$ cat src/rtl/srt4_pkg.sv
// Shared constants for the SRT-4 divider arbiter family.
package srt4_pkg;

    // Native width of the shared SRT-4 divider.
    localparam int unsigned DIV_W = 8;

    // Scheduler FSM state encoding.
    localparam logic [2:0] S_IDLE  = 3'd0;
    localparam logic [2:0] S_START = 3'd1;
    localparam logic [2:0] S_WAIT  = 3'd2;
    localparam logic [2:0] S_RESP  = 3'd3;
    localparam logic [2:0] S_ABORT = 3'd4;

    // Divide-by-zero result: quotient saturates to all ones, error flagged.
    localparam logic DZ_Q_FILL = 1'b1;
    localparam logic DZ_ERR    = 1'b1;

endpackage

$ cat src/rtl/srt4_div_arbiter_rr_pick.sv
// Combinational N-wide circular priority picker, searching from ptr+1.
module rr_pick #(
    parameter int unsigned N  = 4,
    parameter int unsigned IW = (N > 1) ? $clog2(N) : 1
) (
    input  logic [N-1:0]  req,
    input  logic [IW-1:0] ptr,
    output logic [N-1:0]  grant,
    output logic [IW-1:0] idx,
    output logic          any
);

    // Walk offsets from farthest to nearest so the closest requester after ptr wins.
    always_comb begin
        grant = '0;
        idx   = '0;
        any   = 1'b0;
        for (int unsigned off = N; off >= 1; off--) begin
            int unsigned c;
            c = (int'(ptr) + off) % N;
            if (req[c]) begin
                grant    = '0;
                grant[c] = 1'b1;
                idx      = IW'(c);
                any      = 1'b1;
            end
        end
    end

endmodule

$ cat src/rtl/srt4_div_arbiter.sv
// Round-robin scheduler sharing one SRT-4 divider between NREQ requesters.
module srt4_div_arbiter
    import srt4_pkg::*;
#(
    parameter int unsigned NREQ    = 4,
    parameter int unsigned W       = DIV_W,
    parameter int unsigned TIMEOUT = 63,
    parameter int unsigned TW      = 6
) (
    input  logic                clk,
    input  logic                rst,
    input  logic [NREQ-1:0]     req_valid,
    output logic [NREQ-1:0]     req_ready,
    input  logic [NREQ*W-1:0]   req_a,
    input  logic [NREQ*W-1:0]   req_b,
    output logic [NREQ-1:0]     resp_valid,
    input  logic [NREQ-1:0]     resp_ready,
    output logic [W-1:0]        resp_q,
    output logic [W-1:0]        resp_r,
    output logic                resp_err,
    output logic                div_begin,
    output logic                div_rst_b,
    output logic [W-1:0]        div_a,
    output logic [W-1:0]        div_b,
    input  logic                div_end,
    input  logic [W-1:0]        div_q,
    input  logic [W-1:0]        div_r
);

    localparam int unsigned IW = (NREQ > 1) ? $clog2(NREQ) : 1;

    logic [2:0]      state, state_n;
    logic [IW-1:0]   rr_ptr, rr_ptr_n;
    logic [IW-1:0]   owner, owner_n;
    logic [TW-1:0]   watchdog, watchdog_n;
    logic [NREQ-1:0] resp_valid_n;
    logic [W-1:0]    resp_q_n, resp_r_n, div_a_n, div_b_n;
    logic            resp_err_n, div_begin_n, div_rst_b_n;

    logic [NREQ-1:0] pick_grant;
    logic [IW-1:0]   pick_idx;
    logic            pick_any;
    logic [W-1:0]    sel_a, sel_b;
    logic [NREQ-1:0] owner_oh;

    rr_pick #(.N(NREQ), .IW(IW)) u_pick (
        .req   (req_valid),
        .ptr   (rr_ptr),
        .grant (pick_grant),
        .idx   (pick_idx),
        .any   (pick_any)
    );

    // Operands of the candidate winner and the current owner's one-hot.
    assign sel_a    = req_a[pick_idx*W +: W];
    assign sel_b    = req_b[pick_idx*W +: W];
    assign owner_oh = {{(NREQ-1){1'b0}}, 1'b1} << owner;

    // Accept is only offered while idle.
    assign req_ready = (state == S_IDLE) ? pick_grant : '0;

    // Next-state and next-output logic.
    always_comb begin
        state_n      = state;
        rr_ptr_n     = rr_ptr;
        owner_n      = owner;
        watchdog_n   = watchdog;
        resp_valid_n = resp_valid;
        resp_q_n     = resp_q;
        resp_r_n     = resp_r;
        resp_err_n   = resp_err;
        div_a_n      = div_a;
        div_b_n      = div_b;
        div_begin_n  = 1'b0;
        div_rst_b_n  = 1'b1;
        case (state)
            S_IDLE: begin
                if (pick_any) begin
                    owner_n  = pick_idx;
                    rr_ptr_n = pick_idx;
                    div_a_n  = sel_a;
                    div_b_n  = sel_b;
                    if (sel_b == '0) begin
                        resp_q_n     = {W{DZ_Q_FILL}};
                        resp_r_n     = sel_a;
                        resp_err_n   = DZ_ERR;
                        resp_valid_n = pick_grant;
                        state_n      = S_RESP;
                    end else begin
                        div_begin_n = 1'b1;
                        state_n     = S_START;
                    end
                end
            end
            S_START: begin
                watchdog_n = '0;
                state_n    = S_WAIT;
            end
            S_WAIT: begin
                watchdog_n = watchdog + 1'b1;
                if (div_end) begin
                    resp_q_n     = div_q;
                    resp_r_n     = div_r;
                    resp_err_n   = 1'b0;
                    resp_valid_n = owner_oh;
                    state_n      = S_RESP;
                end else if (watchdog == TW'(TIMEOUT)) begin
                    resp_q_n    = '0;
                    resp_r_n    = '0;
                    resp_err_n  = 1'b1;
                    div_rst_b_n = 1'b0;
                    state_n     = S_ABORT;
                end
            end
            S_ABORT: begin
                resp_valid_n = owner_oh;
                state_n      = S_RESP;
            end
            S_RESP: begin
                if (resp_ready[owner]) begin
                    resp_valid_n = '0;
                    state_n      = S_IDLE;
                end
            end
            default: state_n = S_IDLE;
        endcase
    end

    // State and registered outputs with synchronous reset.
    always_ff @(posedge clk) begin
        if (rst) begin
            state      <= S_IDLE;
            rr_ptr     <= IW'(NREQ - 1);
            owner      <= '0;
            watchdog   <= '0;
            resp_valid <= '0;
            resp_q     <= '0;
            resp_r     <= '0;
            resp_err   <= 1'b0;
            div_a      <= '0;
            div_b      <= '0;
            div_begin  <= 1'b0;
            div_rst_b  <= 1'b1;
        end else begin
            state      <= state_n;
            rr_ptr     <= rr_ptr_n;
            owner      <= owner_n;
            watchdog   <= watchdog_n;
            resp_valid <= resp_valid_n;
            resp_q     <= resp_q_n;
            resp_r     <= resp_r_n;
            resp_err   <= resp_err_n;
            div_a      <= div_a_n;
            div_b      <= div_b_n;
            div_begin  <= div_begin_n;
            div_rst_b  <= div_rst_b_n;
        end
    end

endmodule

$ cat config.mk
export PLATFORM = ihp-sg13g2
export DESIGN_NAME = srt4_div_arbiter
export DESIGN_NICKNAME = d
export VERILOG_FILES = /design/src/rtl/srt4_pkg.sv /design/src/rtl/srt4_div_arbiter_rr_pick.sv /design/src/rtl/srt4_div_arbiter.sv
export SDC_FILE = /design/constraint.sdc
export NUM_CORES = 1
export LEC_CHECK = 0
export ABC_AREA = 1
export BUFFER_PORTS_ARGS = -buffer_cell sg13g2_buf_2
export CAP_MARGIN = 20
export CORE_UTILIZATION = 55
export DETAILED_ROUTE_END_ITERATION = 10
export GPL_ROUTABILITY_DRIVEN = 1
export PLACE_DENSITY = 0.85
export SLEW_MARGIN = 30
export SYNTH_ARGS = -nofsm -noshare
export SYNTH_HDL_FRONTEND = slang
export SYNTH_SLANG_ARGS = --single-unit
$ cat constraint.sdc
create_clock -name clk -period 4.2 [get_ports clk]
set_input_delay 0.84 -clock clk [delete_from_list [all_inputs] [get_ports clk]]
set_output_delay 0.84 -clock clk [all_outputs]
set_load 0.01 [all_outputs]
---- Word level (Yosys, flattened, before mapping) ----
Cells that the tools add are included.
Widths: inputs -> output; s select.
storage, ports and cells
  output and inout bits ................... 43
  input port bits ......................... 91
  flip-flop bits (word level) ............. 52
operators by class
  order comparisons ....................... 9
  equal/unequal tests ..................... 10
  reduce and logical (&&, ||, !) cells .... 15
  shift-type cells ........................ 3
  bitwise logic cells ..................... 3
  add/sub/neg operators ................... 5
  muxes and demuxes ....................... 59
operator list
  cell                 count
  $shiftx 32x6->8      2
  $mux 8               7
  $mux 4               9
  $pmux 8 s2           2
  $mux 1               19
  $pmux 4 s4           1
  $lt 2x3->1 const B   5
  $pmux 3 s5           1
  $mux 3               4
  $pmux 6 s2           1
  $bmux 1 s2           5
  $mux 2               5
  $demux 1 s2          4
  $ge 2x1->1 const B   4
  $logic_not 8->1      1
  $add 6x1->6 const B  1
  $eq 3x2->1 const B   2
  $eq 6x6->1 const B   1
  $ne 2x2->1 const B   3
  $reduce_or 3->1      2
  $reduce_and 5->1     1
  $add 2x1->2 const B  2
  $add 2x2->2 const B  2
  $logic_and 1x1->1    4
  13 further kinds     16

---- Depth between registers and ports, before layout ----
Gate-level depths: netlist (run 1).
  word-level depth ........................ 12
  mapped depth ............................ 22
  gate-level depth less buffers ........... 19

---- Modules after synthesis ----
Synthesis (run 1) repeated with hierarchy kept, for this count alone.
second synthesis, totals
  cells, all modules ...................... 516
  area total of the unflattened synthesis .. 6531.3 µm²
by module, submodules not included
  module            sequential area each (µm²)  times used  cells each  area each (µm²)
  srt4_div_arbiter  2547.4                      1           441         5896.3
  rr_pick           0.0                         1           75          635.0

---- Worst setup path after synthesis (run 1) ----
Ideal clock, no wire load.
  path kind ............................... input-to-output
  start ................................... input port req_valid[1]
  end ..................................... output port req_ready[3]
  setup slack ............................. 1.810 ns
  path buffers ............................ 0
  data arrival time ....................... 1.550 ns
  cell stages on the path ................. 10
  cell sequence ........................... nand2_1 > nand2_2 > inv_1 > nor2_2 > nor2_2 > inv_1 > nor2_1 > a22oi_1 > o21ai_1 > and2_1
on the way
  cells in the longest elaborated chain, start to end .. 7
  elaborated cells on any way between the ends .. 13
  classes of those cells .................. mux: 13
RTL lines
  element                       line                            text
  from (decl)                   srt4_div_arbiter.sv:12          input logic [NREQ-1:0] req_valid,
  $bmux 1 s2                    srt4_div_arbiter_rr_pick.sv:21  if (req[c]) begin
  $mux 1 (implied by the code)  srt4_div_arbiter_rr_pick.sv:21
  $mux 4 (3 in a row)           srt4_div_arbiter_rr_pick.sv:21
  $mux 4 (*)                    srt4_div_arbiter_rr_pick.sv:21
  $mux 4 (*)                    srt4_div_arbiter.sv:60          assign req_ready = (state == S_IDLE) ? pick_grant : '0;
  to (decl)                     srt4_div_arbiter.sv:13          output logic [NREQ-1:0] req_ready,
Mark *: on every way between the ends. The rest lies on a longest branch, timed or not. The select of a mux whose other input is x is not followed.

---- Final worst setup path (run 1) ----
  start ................................... input port req_valid[1]
  end ..................................... register resp_r[6]
on the way
  cells in the longest elaborated chain, start to end .. 10
  elaborated cells on any way between the ends .. 25
  classes of those cells .................. eq/ne: 2; shift: 2; mux: 19; reduce/logical: 2
RTL lines
  element                                                   line                                            text
  $bmux 1 s2                                                srt4_div_arbiter_rr_pick.sv:21
  $mux 1 (implied by the code)                              srt4_div_arbiter_rr_pick.sv:21
  $mux 2 (4 in a row)                                       srt4_div_arbiter_rr_pick.sv:21
  $shiftx 32x6->8, on equally long branches                 srt4_div_arbiter.sv:56, srt4_div_arbiter.sv:55
  $logic_not 8->1 or $mux 8 (tied branches)                 srt4_div_arbiter.sv:83                          if (sel_b == '0) begin
  $ne 2x1->1 (no line) or $mux 8 (tied branches)            n/a
  $reduce_and 4->1 (no line) or $pmux 8 s2 (tied branches)  n/a
  to (signal assigned)                                      srt4_div_arbiter.sv:151                         resp_r <= resp_r_n;
  to (decl)                                                 srt4_div_arbiter.sv:19                          output logic [W-1:0] resp_r,
Parallel ways exist; a longest one is shown, timed or not. The select of a mux whose other input is x is not followed.
A chain may end at the register's enable or synchronous reset.

==> results of run 1 <==
[logic make-up after synthesis]
family	synth area share [%]
AND/OR/NAND/NOR	34.7
AO/OA/AOI/OAI	16.6
buffers and inverters	9.81
flip-flops	38.6
XOR/XNOR	0.220
other	0.110
[layout make-up]
| class | count | area [um2] | area share, % |
|---|---|---|---|
| Clock buffer | 9 | 131 | 1.58 |
| Clock inverter | 4 | 21.8 | 0.263 |
| Tie cell | 52 | 377 | 4.56 |
| Sequential cell | 52 | 2550 | 30.8 |
| Multi-Input combinational cell | 378 | 3400 | 41.0 |
| Timing Repair Buffer | 170 | 1480 | 17.8 |
| Inverter | 58 | 328 | 3.97 |
[per-stage QoR]
| stage | hold WS, ns | utilization, % |
|---|---|---|
| after floorplan | 0.277 | - |
| final | 0.298 | 71.8 |
| after CTS | 0.302 | 71.8 |
| after global routing | 0.314 | 71.8 |
| after detailed placement | 0.287 | 70.5 |
| after global placement | 0.286 | 70.5 |
[worst max path at each step]
| stage | start | depth (start not counted) | endpoint | slack, ns |
|---|---|---|---|---|
| 2_1_floorplan | req_valid[1] | 10 | req_ready[3] | 1.81 |
| 3_3_place_gp | req_valid[1] | 22 | resp_q[7] | 1.12 |
| 3_5_place_dp | req_valid[1] | 22 | resp_r[6] | 0.98 |
| 4_1_cts | req_valid[1] | 22 | resp_r[6] | 1.23 |
| 5_1_grt | req_valid[1] | 22 | resp_q[7] | 0.96 |
| 6_report | req_valid[1] | 22 | resp_r[6] | 1.18 |
[per-layer routing]
metal / vias up / global-route usage, %
Metal5: - / 0
Metal1: 2080 / -
Metal3: 118 / 14.6
Metal2: 1755 / 27.2
Metal4: 0 / 0.285
[power by group]
| group | internal (mW) | switching [mW] | total, mW |
|---|---|---|---|
| logic | 0.605 | 0.941 | 1.55 |
| clock network | 0.0819 | 0.109 | 0.191 |
| registers | 0.887 | 0.0603 | 0.948 |
[flip-flops by register name (all words and copies together) (netlist names)]
signal      cells
owner           2
div_b           8
resp_err        1
div_begin       1
resp_valid      4
div_a           8
div_rst_b       1
resp_q          8
rr_ptr          2
watchdog        6
state           3
resp_r          8
[cell usage after synthesis, types with 10 or more instances]
cell / number / area [um2]
sg13g2_o21ai_1: 39 / 354
sg13g2_and2_1: 10 / 90.7
sg13g2_buf_1: 17 / 123
sg13g2_dfrbpq_1: 52 / 2550
sg13g2_inv_1: 55 / 299
sg13g2_a22oi_1: 16 / 174
sg13g2_a21oi_1: 56 / 508
sg13g2_nand2_1: 98 / 711
sg13g2_nand2b_1: 13 / 118
sg13g2_nand3_1: 48 / 435
sg13g2_nor2_1: 26 / 189
sg13g2_nand2_2: 20 / 218
sg13g2_nor2b_1: 13 / 118
[cell usage in the layout, fill, tap and decap left out, types with 9 or more instances in the layout]
cell | synthesis | routed
sg13g2_a21oi_1 | 56 | 56
sg13g2_a22oi_1 | 16 | 16
sg13g2_and2_1 | 10 | 10
sg13g2_buf_1 | 17 | 37
sg13g2_buf_2 | 3 | 133
sg13g2_buf_4 | 2 | 9
sg13g2_dfrbpq_1 | 52 | 52
sg13g2_inv_1 | 55 | 59
sg13g2_nand2_1 | 98 | 98
sg13g2_nand2_2 | 20 | 20
sg13g2_nand2b_1 | 13 | 13
sg13g2_nand2b_2 | 9 | 9
sg13g2_nand3_1 | 48 | 48
sg13g2_nor2_1 | 26 | 26
sg13g2_nor2b_1 | 13 | 13
sg13g2_nor2b_2 | 9 | 9
sg13g2_o21ai_1 | 39 | 39
sg13g2_tiehi | 1 | 52
[worst register-to-register path: stages (launching register included)]
cell and delay, ns:
sg13g2_dfrbpq_1 0.25, sg13g2_inv_4 0.06, sg13g2_buf_1 0.14, sg13g2_nand2_1 0.09
sg13g2_nand2_2 0.06, sg13g2_inv_1 0.08, sg13g2_nor2_2 0.06, sg13g2_nor2_2 0.13
sg13g2_nand3_1 0.13, sg13g2_nand2_2 0.09, sg13g2_buf_1 0.15, sg13g2_buf_1 0.18
sg13g2_buf_1 0.15, sg13g2_buf_1 0.15, sg13g2_buf_1 0.15, sg13g2_buf_1 0.15
sg13g2_buf_1 0.18, sg13g2_a21oi_1 0.10, sg13g2_o21ai_1 0.05, sg13g2_and2_1 0.12
sg13g2_a22oi_1 0.07, sg13g2_nand3_1 0.07, sg13g2_nand2_1 0.07, sg13g2_nor2b_2 0.05
==> impl_metrics.xml, run 1 <==
<?xml version="1.0" encoding="UTF-8"?>
<metrics>
  <group name="routing">
    <metric name="wl_per_cell" unit="um">21.8</metric>
    <metric name="drt_pass1_iterations" unit="">5</metric>
    <metric name="route.final.wire_length" unit="um">15700</metric>
    <metric name="sum_of_metal3_wire_segment_lengths_after_detailed_routing" unit="um">6410</metric>
    <metric name="remaining_drc_errors" unit="">0</metric>
    <metric name="route.vias.total" unit="">3953</metric>
    <metric name="drt-metal2-wl" unit="um">8690</metric>
    <metric name="drtAntennaViolNets" unit="">0</metric>
    <metric name="drt_iter0_drc" unit="">290</metric>
    <metric name="highest-signal-layer" unit="">Metal4</metric>
    <metric name="sum_of_metal4_wire_segment_lengths_after_detailed_routing" unit="um">635</metric>
    <metric name="post_drt_via_cell_ratio" unit="">5.47</metric>
  </group>
  <group name="critical_path">
    <metric name="timing.critical_path.max_delay_family" unit="">buffers and inverters</metric>
    <metric name="crit_path_cell_trace" unit="">buf_2, nand2_1, nand2_2, inv_1, nor2_2, nor2_2, nand3_1, nand2_2, buf_1, buf_1, buf_1, buf_1, buf_1, buf_1, buf_1, a21oi_1, o21ai_1, and2_1, a22oi_1, nand3_1, nand2_1, nor2b_2</metric>
    <metric name="max_stage_delay" unit="ns">0.18</metric>
    <metric name="worst_r2r_endpoint" unit="">resp_r[6]</metric>
    <metric name="rr_startpoint" unit="">rr_ptr[0]</metric>
    <metric name="timing.critical_path.buf_inv" unit="">9</metric>
    <metric name="critical_path_peak_fanout" unit="">8</metric>
    <metric name="critPathArrivalTime" unit="ns">3.15</metric>
    <metric name="crit_path_top_delay_cell" unit="">sg13g2_buf_1</metric>
    <metric name="critical_path.startpoint_type" unit="">primary input</metric>
    <metric name="worst-r2r-setup-slack" unit="ns">1.40</metric>
    <metric name="timing.critical_path.required" unit="ns">4.33</metric>
    <metric name="critPathCaptureType" unit="">flop</metric>
    <metric name="cp_common_cell" unit="">sg13g2_buf_1</metric>
    <metric name="critical_path_class" unit="">primary input to flop</metric>
    <metric name="reg2regPathDepth" unit="">23</metric>
  </group>
  <group name="cts">
    <metric name="setup_bufs_post_cts" unit="">0</metric>
    <metric name="htreeDepth" unit="">3</metric>
    <metric name="clk_transition_reported_paths" unit="ns">0.05</metric>
    <metric name="worst_skew_pair_later_pin_latency" unit="ns">0.24</metric>
    <metric name="clkSinkCount" unit="">52</metric>
    <metric name="total_of_cells_resized_after_clock_tree_synthesis" unit="">0</metric>
    <metric name="clock_root_buffer" unit="">sg13g2_buf_4</metric>
    <metric name="cts_made_buffers" unit="">9</metric>
    <metric name="post_cts_hold_buffers" unit="">0</metric>
    <metric name="cts-root-to-sink-buffers" unit="">2</metric>
    <metric name="tritoncts_clock_tree" unit="">done</metric>
  </group>
  <group name="synth">
    <metric name="yosys_most_used_dff" unit="">sg13g2_dfrbpq_1</metric>
    <metric name="synthDistinctLibCells" unit="">30</metric>
    <metric name="postSynthRegisterBits" unit="">52</metric>
    <metric name="synth.yosys.seq_area_share" unit="%">38.6</metric>
    <metric name="yosys_warnings" unit="">1</metric>
    <metric name="post_synth.cell_area_avg" unit="um2">12.8</metric>
    <metric name="syn_area" unit="um2">6600</metric>
    <metric name="post_synth_inst_count" unit="">516</metric>
  </group>
  <group name="floorplanning">
    <metric name="floorplan.die.width" unit="um">145</metric>
    <metric name="well_tap_count" unit="">0</metric>
    <metric name="core.rowCount" unit="">28</metric>
    <metric name="die_area" unit="um2">20900</metric>
    <metric name="floorplan.initialDensity" unit="%">57.2</metric>
    <metric name="ioPinCount" unit="">134</metric>
    <metric name="core-area" unit="um2">11500</metric>
    <metric name="fp.dieH" unit="um">145</metric>
  </group>
  <group name="run">
    <metric name="drv.max_cap_violation_count" unit="">0</metric>
  </group>
  <group name="run_status">
    <metric name="result_of_the_run" unit="">completed</metric>
  </group>
  <group name="timing">
    <metric name="grt_setup_unrepaired" unit="">no</metric>
    <metric name="timing.final.max_slew_violations" unit="">0</metric>
    <metric name="relSlewSlack" unit="%">79.9</metric>
    <metric name="final_setup_margin" unit="ns">1.18</metric>
    <metric name="setup_viol" unit="">0</metric>
    <metric name="min_tclk_post_route" unit="ns">3.02</metric>
    <metric name="max_slew.worst_pin.slew" unit="ns">0.504</metric>
    <metric name="timing.clock.skew" unit="ns">0.00720</metric>
    <metric name="drv_fanout" unit="">0</metric>
    <metric name="final_hold_viol_count" unit="">0</metric>
    <metric name="tns" unit="ns">0</metric>
    <metric name="post-route-period-util" unit="%">71.9</metric>
    <metric name="max_freq" unit="MHz">331</metric>
  </group>
  <group name="placement">
    <metric name="place_ws" unit="ns">0.978</metric>
    <metric name="port_buffers" unit="">133</metric>
    <metric name="dpl.hpwl" unit="um">13200</metric>
    <metric name="final_weighted_congestion_in_routability_driven_placement" unit="">0.589</metric>
    <metric name="place_area" unit="um2">8130</metric>
    <metric name="dp_cells" unit="">710</metric>
  </group>
  <group name="finish">
    <metric name="layout.cell_area.non_filler" unit="um2">8280</metric>
    <metric name="n_antenna_cell" unit="">0</metric>
    <metric name="finalNonFillerCells" unit="">723</metric>
    <metric name="design.final.nets" unit="">812</metric>
    <metric name="syn2layout_area_growth" unit="%">25.4</metric>
    <metric name="fill_cells" unit="">588</metric>
    <metric name="drive_above_1_share" unit="%">26.1</metric>
  </group>
  <group name="grt">
    <metric name="antenna_found_initial" unit="">0</metric>
    <metric name="maximum_number_of_pins_on_one_net_before_global_route_repair" unit="">9</metric>
    <metric name="grt_pass1_vias" unit="">3964</metric>
    <metric name="grt_usage" unit="%">10.1</metric>
    <metric name="global_route_wire_length_before_repair" unit="um">24700</metric>
    <metric name="gr-total-overflow" unit="">0</metric>
  </group>
  <group name="pwr">
    <metric name="irDropWorstVdd" unit="V">0.00493</metric>
    <metric name="report.power.total" unit="mW">2.68</metric>
    <metric name="power-per-cell-area" unit="nW/um2">324</metric>
    <metric name="leakagePower" unit="nW">243</metric>
  </group>
  <group name="worst_hold_path">
    <metric name="worstHoldPathCells" unit="">2</metric>
    <metric name="worstHoldStart" unit="">resp_err</metric>
    <metric name="holdPathEnd" unit="">resp_err</metric>
    <metric name="holdCritPathClass" unit="">flop to flop</metric>
  </group>
</metrics>
Note: power is estimated with default switching activity, not from simulation.
==> run 2, diff against run 1 <==
ABC_AREA = 0   (was 1)
CORE_UTILIZATION = 47   (was 55)
PLACE_DENSITY = 0.79   (was 0.85)
clock period = 2.7 ns   (was 4.2 ns; I/O delays follow)
==> impl_metrics.xml, run 2 <==
<?xml version="1.0" encoding="UTF-8"?>
<metrics>
  <group name="routing">
    <metric name="drt_iter0_drc" unit="">217</metric>
    <metric name="post_drt_via_cell_ratio" unit="">5.69</metric>
    <metric name="sum_of_metal4_wire_segment_lengths_after_detailed_routing" unit="um">466</metric>
    <metric name="remaining_drc_errors" unit="">0</metric>
    <metric name="drt-metal2-wl" unit="um">7720</metric>
    <metric name="sum_of_metal3_wire_segment_lengths_after_detailed_routing" unit="um">6260</metric>
    <metric name="wl_per_cell" unit="um">24.9</metric>
    <metric name="route.final.wire_length" unit="um">14400</metric>
    <metric name="drt_pass1_iterations" unit="">4</metric>
    <metric name="route.vias.total" unit="">3301</metric>
    <metric name="drtAntennaViolNets" unit="">0</metric>
  </group>
  <group name="placement">
    <metric name="dpl.hpwl" unit="um">12200</metric>
    <metric name="port_buffers" unit="">133</metric>
    <metric name="dp_cells" unit="">567</metric>
    <metric name="final_weighted_congestion_in_routability_driven_placement" unit="">0.615</metric>
  </group>
  <group name="critical_path">
    <metric name="crit_end" unit="">resp_q[0]</metric>
    <metric name="critical_path.startpoint" unit="">req_valid[0]</metric>
    <metric name="critical_path_peak_fanout" unit="">8</metric>
    <metric name="crit_path_cell_trace" unit="">buf_2, or2_1, a22oi_1, o21ai_1, buf_2, buf_1, mux4_1, nor4_2, a21oi_1, or2_1, buf_1, a221oi_1</metric>
    <metric name="critPathArrivalTime" unit="ns">2.38</metric>
    <metric name="worst-r2r-setup-slack" unit="ns">0.55</metric>
    <metric name="rr_startpoint" unit="">rr_ptr[1]</metric>
    <metric name="timing.critical_path.required" unit="ns">2.79</metric>
    <metric name="max_stage_delay" unit="ns">0.22</metric>
    <metric name="worst_r2r_endpoint" unit="">resp_r[3]</metric>
    <metric name="critPathCaptureType" unit="">flop</metric>
    <metric name="crit_path_top_delay_cell" unit="">sg13g2_buf_1</metric>
    <metric name="critical_path.startpoint_type" unit="">primary input</metric>
    <metric name="critical_path_class" unit="">primary input to flop</metric>
    <metric name="reg2regPathDepth" unit="">11</metric>
  </group>
  <group name="synth">
    <metric name="synth_top_cell_by_area" unit="">sg13g2_dfrbpq_1</metric>
    <metric name="yosys_most_used_dff" unit="">sg13g2_dfrbpq_1</metric>
    <metric name="syn_area" unit="um2">6110</metric>
    <metric name="synthDistinctLibCells" unit="">29</metric>
    <metric name="synth.yosys.seq_area_share" unit="%">41.7</metric>
    <metric name="postSynthRegisterBits" unit="">52</metric>
    <metric name="post_synth_inst_count" unit="">376</metric>
    <metric name="yosys_warnings" unit="">1</metric>
    <metric name="synth_common_cells" unit="">52 x sg13g2_dfrbpq_1, 52 x sg13g2_nand2_1, 45 x sg13g2_a21oi_1, 31 x sg13g2_o21ai_1, 25 x sg13g2_a22oi_1</metric>
    <metric name="synth_top_cell_area_share" unit="%">41.7</metric>
    <metric name="post_synth.cell_area_avg" unit="um2">16.2</metric>
    <metric name="top_cells_by_area_synth" unit="">sg13g2_dfrbpq_1 42%, sg13g2_mux4_1 11%, sg13g2_a21oi_1 6.7%</metric>
  </group>
  <group name="timing">
    <metric name="timing.final.max_slew_violations" unit="">0</metric>
    <metric name="setup_viol" unit="">0</metric>
    <metric name="timing.clock.skew" unit="ns">0.00838</metric>
    <metric name="max_slew.worst_pin.slew" unit="ns">0.517</metric>
    <metric name="grt_setup_unrepaired" unit="">no</metric>
    <metric name="drv_fanout" unit="">0</metric>
    <metric name="post-route-period-util" unit="%">84.8</metric>
    <metric name="tns" unit="ns">0</metric>
    <metric name="min_tclk_post_route" unit="ns">2.29</metric>
    <metric name="max_freq" unit="MHz">437</metric>
    <metric name="final_hold_viol_count" unit="">0</metric>
    <metric name="relSlewSlack" unit="%">79.4</metric>
  </group>
  <group name="floorplanning">
    <metric name="die_area" unit="um2">22200</metric>
    <metric name="fp.dieH" unit="um">149</metric>
    <metric name="ioPinCount" unit="">134</metric>
    <metric name="floorplan.die.width" unit="um">149</metric>
    <metric name="core.rowCount" unit="">29</metric>
    <metric name="core-area" unit="um2">12400</metric>
    <metric name="well_tap_count" unit="">0</metric>
    <metric name="floorplan.initialDensity" unit="%">49.2</metric>
  </group>
  <group name="grt">
    <metric name="gr-total-overflow" unit="">0</metric>
    <metric name="global_route_wire_length_before_repair" unit="um">22400</metric>
    <metric name="grt_pass1_vias" unit="">3369</metric>
    <metric name="maximum_number_of_pins_on_one_net_before_global_route_repair" unit="">9</metric>
    <metric name="antenna_found_initial" unit="">0</metric>
    <metric name="grt_usage" unit="%">8.94</metric>
  </group>
  <group name="finish">
    <metric name="n_antenna_cell" unit="">0</metric>
    <metric name="mostFrequentLayoutCells" unit="">135 x sg13g2_buf_2, 52 x sg13g2_nand2_1, 52 x sg13g2_dfrbpq_1, 52 x sg13g2_tiehi, 45 x sg13g2_a21oi_1</metric>
    <metric name="finalNonFillerCells" unit="">580</metric>
    <metric name="drive_above_1_share" unit="%">26.9</metric>
    <metric name="layout_commonest_cell" unit="">sg13g2_buf_2</metric>
    <metric name="syn2layout_area_growth" unit="%">26.4</metric>
    <metric name="design.final.nets" unit="">669</metric>
  </group>
  <group name="run">
    <metric name="drv.max_cap_violation_count" unit="">0</metric>
  </group>
  <group name="worst_hold_path">
    <metric name="holdCritPathClass" unit="">flop to flop</metric>
    <metric name="worstHoldStart" unit="">resp_q[4]</metric>
  </group>
  <group name="pwr">
    <metric name="irDropWorstVdd" unit="V">0.00451</metric>
    <metric name="power-per-cell-area" unit="nW/um2">263</metric>
    <metric name="leakagePower" unit="nW">332</metric>
    <metric name="report.power.total" unit="mW">2.03</metric>
  </group>
  <group name="cts">
    <metric name="clock_root_buffer" unit="">sg13g2_buf_4</metric>
    <metric name="cts_made_buffers" unit="">9</metric>
    <metric name="clk_transition_reported_paths" unit="ns">0.05</metric>
    <metric name="htreeDepth" unit="">3</metric>
    <metric name="post_cts_hold_buffers" unit="">0</metric>
    <metric name="tritoncts_clock_tree" unit="">done</metric>
    <metric name="total_of_cells_resized_after_clock_tree_synthesis" unit="">0</metric>
    <metric name="setup_bufs_post_cts" unit="">0</metric>
    <metric name="worst_skew_pair_later_pin_latency" unit="ns">0.23</metric>
    <metric name="cts-root-to-sink-buffers" unit="">2</metric>
    <metric name="clkSinkCount" unit="">52</metric>
  </group>
  <group name="run_status">
    <metric name="result_of_the_run" unit="">completed</metric>
  </group>
</metrics>
==> run 2: cell count changes after synthesis, sizes merged, moves of 5 or more <==
| cell | previous run | this run |
|---|---|---|
| nor2b | 22 | 6 |
| a221oi | 3 | 9 |
| or4 | 0 | 5 |
| a21oi | 57 | 45 |
| nor2 | 31 | 24 |
| o21ai | 39 | 31 |
| a21o | 0 | 11 |
| inv | 58 | 24 |
| nand2b | 22 | 9 |
| a22oi | 16 | 25 |
| nand3 | 48 | 4 |
| mux4 | 0 | 17 |
| or2 | 0 | 13 |
| nand2 | 118 | 53 |
==> run 2: through the flow <==
| stage | hold slack [ns] | area [um2] | setup slack, ns | util [%] |
|---|---|---|---|---|
| floorplan | 0.290 | 6480 | 0.705 | - |
| global placement | 0.288 | 7570 | 0.266 | 60.9 |
| detailed placement | 0.291 | 7570 | 0.174 | 60.9 |
| CTS | 0.306 | 7720 | 0.417 | 62.2 |
| global route | 0.326 | 7720 | 0.207 | 62.2 |
| finish | 0.304 | 7720 | 0.409 | 62.2 |
==> run 2: cell families after synthesis <==
group	share of synthesized area, %
and+or+nand+nor	18.6
AOI/OAI and AO/OA	20.2
DFF	41.7
buffers and inverters	8.20
muxes	11.2
other	0.119
==> run 2: area by class of cell <==
class	count	area (um2)
fill	669	4700
multi-input combinational	272	3050
sequential	52	2550
timing repair buffer	167	1460
tie	52	377
inverter	24	132
clock buffer	9	131
clock inverter	4	21.8
==> run 2: metal layers <==
| metal | global-route usage [%] | part of all wire, % |
|---|---|---|
| Metal2 | 22.9 | 53 |
| Metal3 | 13.7 | 43 |
| Metal4 | 0.208 | 3.2 |
| Metal5 | 0 | 0 |
==> run 2: where the power goes <==
part,internal [mW],switching (mW)
clock,0.128,0.173
combinational,0.258,0.284
sequential,1.15,0.0374
total,1.53,0.494
==> run 2: worst min-delay path by stage <==
stage,end,cells past startpoint
floorplan,resp_err,2
global placement,div_b[1],2
detailed placement,resp_valid[3],2
CTS,div_a[0],2
global route,div_b[1],2
finish,resp_q[4],2
==> run 2: worst max-delay path, delay by kind of cell <==
| kind | cells | cell delay, ns |
|---|---|---|
| multiplexers | 1 | 0.20 |
| AO/OA/AOI/OAI | 4 | 0.54 |
| buffers and inverters | 4 | 0.63 |
| AND/OR/NAND/NOR | 3 | 0.47 |
==> run 3, diff against run 2 <==
CORE_UTILIZATION = 52   (was 47)
PLACE_DENSITY = 0.83   (was 0.79)
clock period = 2.3 ns   (was 2.7 ns; I/O delays follow)
==> impl_metrics.xml, run 3 (synthesized netlist as in run 2, its figures left out) <==
<?xml version="1.0" encoding="UTF-8"?>
<metrics>
  <group name="run">
    <metric name="drv.max_cap_violation_count" unit="">0</metric>
  </group>
  <group name="critical_path">
    <metric name="timing.critical_path.required" unit="ns">2.39</metric>
    <metric name="critical_path_class" unit="">primary input to flop</metric>
    <metric name="critical_path_peak_fanout" unit="">8</metric>
    <metric name="critPathArrivalTime" unit="ns">2.14</metric>
    <metric name="timing.critical_path.buf_inv" unit="">4</metric>
    <metric name="critPathCaptureType" unit="">flop</metric>
    <metric name="timing.critical_path.max_delay_family" unit="">simple AND/OR/NAND/NOR gates</metric>
    <metric name="crit_path_top_delay_cell" unit="">sg13g2_mux4_1</metric>
    <metric name="critical_path.startpoint_type" unit="">primary input</metric>
    <metric name="max_stage_delay" unit="ns">0.26</metric>
    <metric name="crit_path_cell_trace" unit="">buf_2, nor2b_1, a21oi_1, o21ai_1, buf_8, buf_1, mux4_1, nor4_2, a21oi_1, or2_1, buf_2, a221oi_1</metric>
  </group>
  <group name="finish">
    <metric name="drive_above_1_share" unit="%">27.0</metric>
    <metric name="multiInputGateArea" unit="um2">3050</metric>
    <metric name="layout_commonest_cell" unit="">sg13g2_buf_2</metric>
    <metric name="finalNonFillerCells" unit="">582</metric>
    <metric name="mostFrequentLayoutCells" unit="">134 x sg13g2_buf_2, 52 x sg13g2_nand2_1, 52 x sg13g2_dfrbpq_1, 52 x sg13g2_tiehi, 45 x sg13g2_a21oi_1</metric>
    <metric name="n_antenna_cell" unit="">0</metric>
    <metric name="ff_latch_area" unit="um2">2550</metric>
    <metric name="fill_cells" unit="">581</metric>
    <metric name="design.final.nets" unit="">671</metric>
    <metric name="syn2layout_area_growth" unit="%">27.1</metric>
  </group>
  <group name="routing">
    <metric name="drt-metal2-wl" unit="um">7950</metric>
    <metric name="highest-signal-layer" unit="">Metal4</metric>
    <metric name="wl_per_cell" unit="um">24.8</metric>
    <metric name="route.vias.total" unit="">3339</metric>
    <metric name="remaining_drc_errors" unit="">0</metric>
    <metric name="sum_of_metal4_wire_segment_lengths_after_detailed_routing" unit="um">526</metric>
    <metric name="drt_pass1_iterations" unit="">4</metric>
    <metric name="route.final.wire_length" unit="um">14400</metric>
    <metric name="drtAntennaViolNets" unit="">0</metric>
    <metric name="drt_iter0_drc" unit="">226</metric>
    <metric name="post_drt_via_cell_ratio" unit="">5.74</metric>
    <metric name="sum_of_metal3_wire_segment_lengths_after_detailed_routing" unit="um">5950</metric>
  </group>
  <group name="grt">
    <metric name="global_route_wire_length_before_repair" unit="um">22200</metric>
    <metric name="gr-total-overflow" unit="">0</metric>
    <metric name="antenna_found_initial" unit="">0</metric>
    <metric name="maximum_number_of_pins_on_one_net_before_global_route_repair" unit="">9</metric>
    <metric name="grt_usage" unit="%">9.65</metric>
    <metric name="grt_pass1_vias" unit="">3430</metric>
  </group>
  <group name="timing">
    <metric name="timing.final.max_slew_violations" unit="">0</metric>
    <metric name="relSlewSlack" unit="%">81.3</metric>
    <metric name="post-route-period-util" unit="%">88.9</metric>
    <metric name="drv_fanout" unit="">0</metric>
    <metric name="hold-worst-slack" unit="ns">0.297</metric>
    <metric name="grt_setup_unrepaired" unit="">no</metric>
    <metric name="tns" unit="ns">0</metric>
    <metric name="max_slew.worst_pin.slew" unit="ns">0.469</metric>
    <metric name="final_hold_viol_count" unit="">0</metric>
    <metric name="min_tclk_post_route" unit="ns">2.04</metric>
    <metric name="setup_viol" unit="">0</metric>
    <metric name="timing.clock.skew" unit="ns">0.00462</metric>
    <metric name="max_freq" unit="MHz">489</metric>
  </group>
  <group name="floorplanning">
    <metric name="ioPinCount" unit="">134</metric>
    <metric name="core-area" unit="um2">11400</metric>
    <metric name="floorplan.initialDensity" unit="%">53.4</metric>
    <metric name="die_area" unit="um2">20600</metric>
    <metric name="fp.dieH" unit="um">143</metric>
    <metric name="floorplan.die.width" unit="um">143</metric>
    <metric name="well_tap_count" unit="">0</metric>
    <metric name="core.rowCount" unit="">28</metric>
  </group>
  <group name="cts">
    <metric name="clk_transition_reported_paths" unit="ns">0.05</metric>
    <metric name="setup_bufs_post_cts" unit="">0</metric>
    <metric name="total_of_cells_resized_after_clock_tree_synthesis" unit="">0</metric>
    <metric name="post_cts_hold_buffers" unit="">0</metric>
    <metric name="cts-root-to-sink-buffers" unit="">2</metric>
    <metric name="clock_root_buffer" unit="">sg13g2_buf_4</metric>
    <metric name="htreeDepth" unit="">3</metric>
    <metric name="worst_skew_pair_later_pin_latency" unit="ns">0.24</metric>
    <metric name="cts_made_buffers" unit="">9</metric>
    <metric name="tritoncts_clock_tree" unit="">done</metric>
    <metric name="clkSinkCount" unit="">52</metric>
  </group>
  <group name="run_status">
    <metric name="result_of_the_run" unit="">completed</metric>
  </group>
  <group name="pwr">
    <metric name="power-per-cell-area" unit="nW/um2">308</metric>
    <metric name="leakagePower" unit="nW">271</metric>
    <metric name="irDropWorstVdd" unit="V">0.00334</metric>
    <metric name="report.power.total" unit="mW">2.39</metric>
  </group>
  <group name="placement">
    <metric name="dpl.hpwl" unit="um">12100</metric>
    <metric name="dp_cells" unit="">569</metric>
    <metric name="port_buffers" unit="">133</metric>
    <metric name="final_weighted_congestion_in_routability_driven_placement" unit="">0.614</metric>
  </group>
  <group name="worst_hold_path">
    <metric name="holdCritPathClass" unit="">flop to flop</metric>
  </group>
</metrics>
==> run 3: where the power goes <==
part / total (mW) / internal (mW) / switching [mW]
Combinational: 0.651 / 0.313 / 0.337
Clock: 0.354 / 0.150 / 0.204
Sequential: 1.39 / 1.35 / 0.0411
==> run 3: worst paths after layout <==
check	startpoint	to	slack, ns	cells past startpoint
worst min register to register	resp_err	resp_err	0.30	2
worst max register to register	rr_ptr[1]	resp_r[4]	0.35	12
worst max-delay path	req_valid[1]	resp_q[5]	0.26	12
worst min-delay path	resp_err	resp_err	0.30	2
==> run 3: routing by layer <==
layer	GRT usage, %	vias to the layer above
Metal1	-	1759
Metal2	25.3	1492
Metal3	14.1	88
Metal4	0.591	0
Metal5	0	-
==> run 3: layout make-up <==
type,instances,share of cell area [%]
clock inverter,4,0.280
tie,52,4.86
sequential,52,32.8
clock buffer,9,1.68
timing repair buffer,169,19.3
multi-input combinational,272,39.3
inverter,24,1.71
==> run 3: tightest hold or removal path, delay by kind of cell (launching register included) <==
kind                   cells  cell delay (ns)
buffers and inverters      1             0.03
AO/OA/AOI/OAI              1             0.05
flip-flops                 1             0.18
==> run 3: per-stage QoR <==
step / worst slack (ns) / utilization, % / instance area (um2)
floorplan: 0.385 / - / 6480
global placement: 0.0392 / 66.6 / 7610
detailed placement: 0.0113 / 66.6 / 7610
CTS: 0.264 / 67.9 / 7770
global route: 0.0689 / 67.9 / 7770
finish: 0.256 / 67.9 / 7770
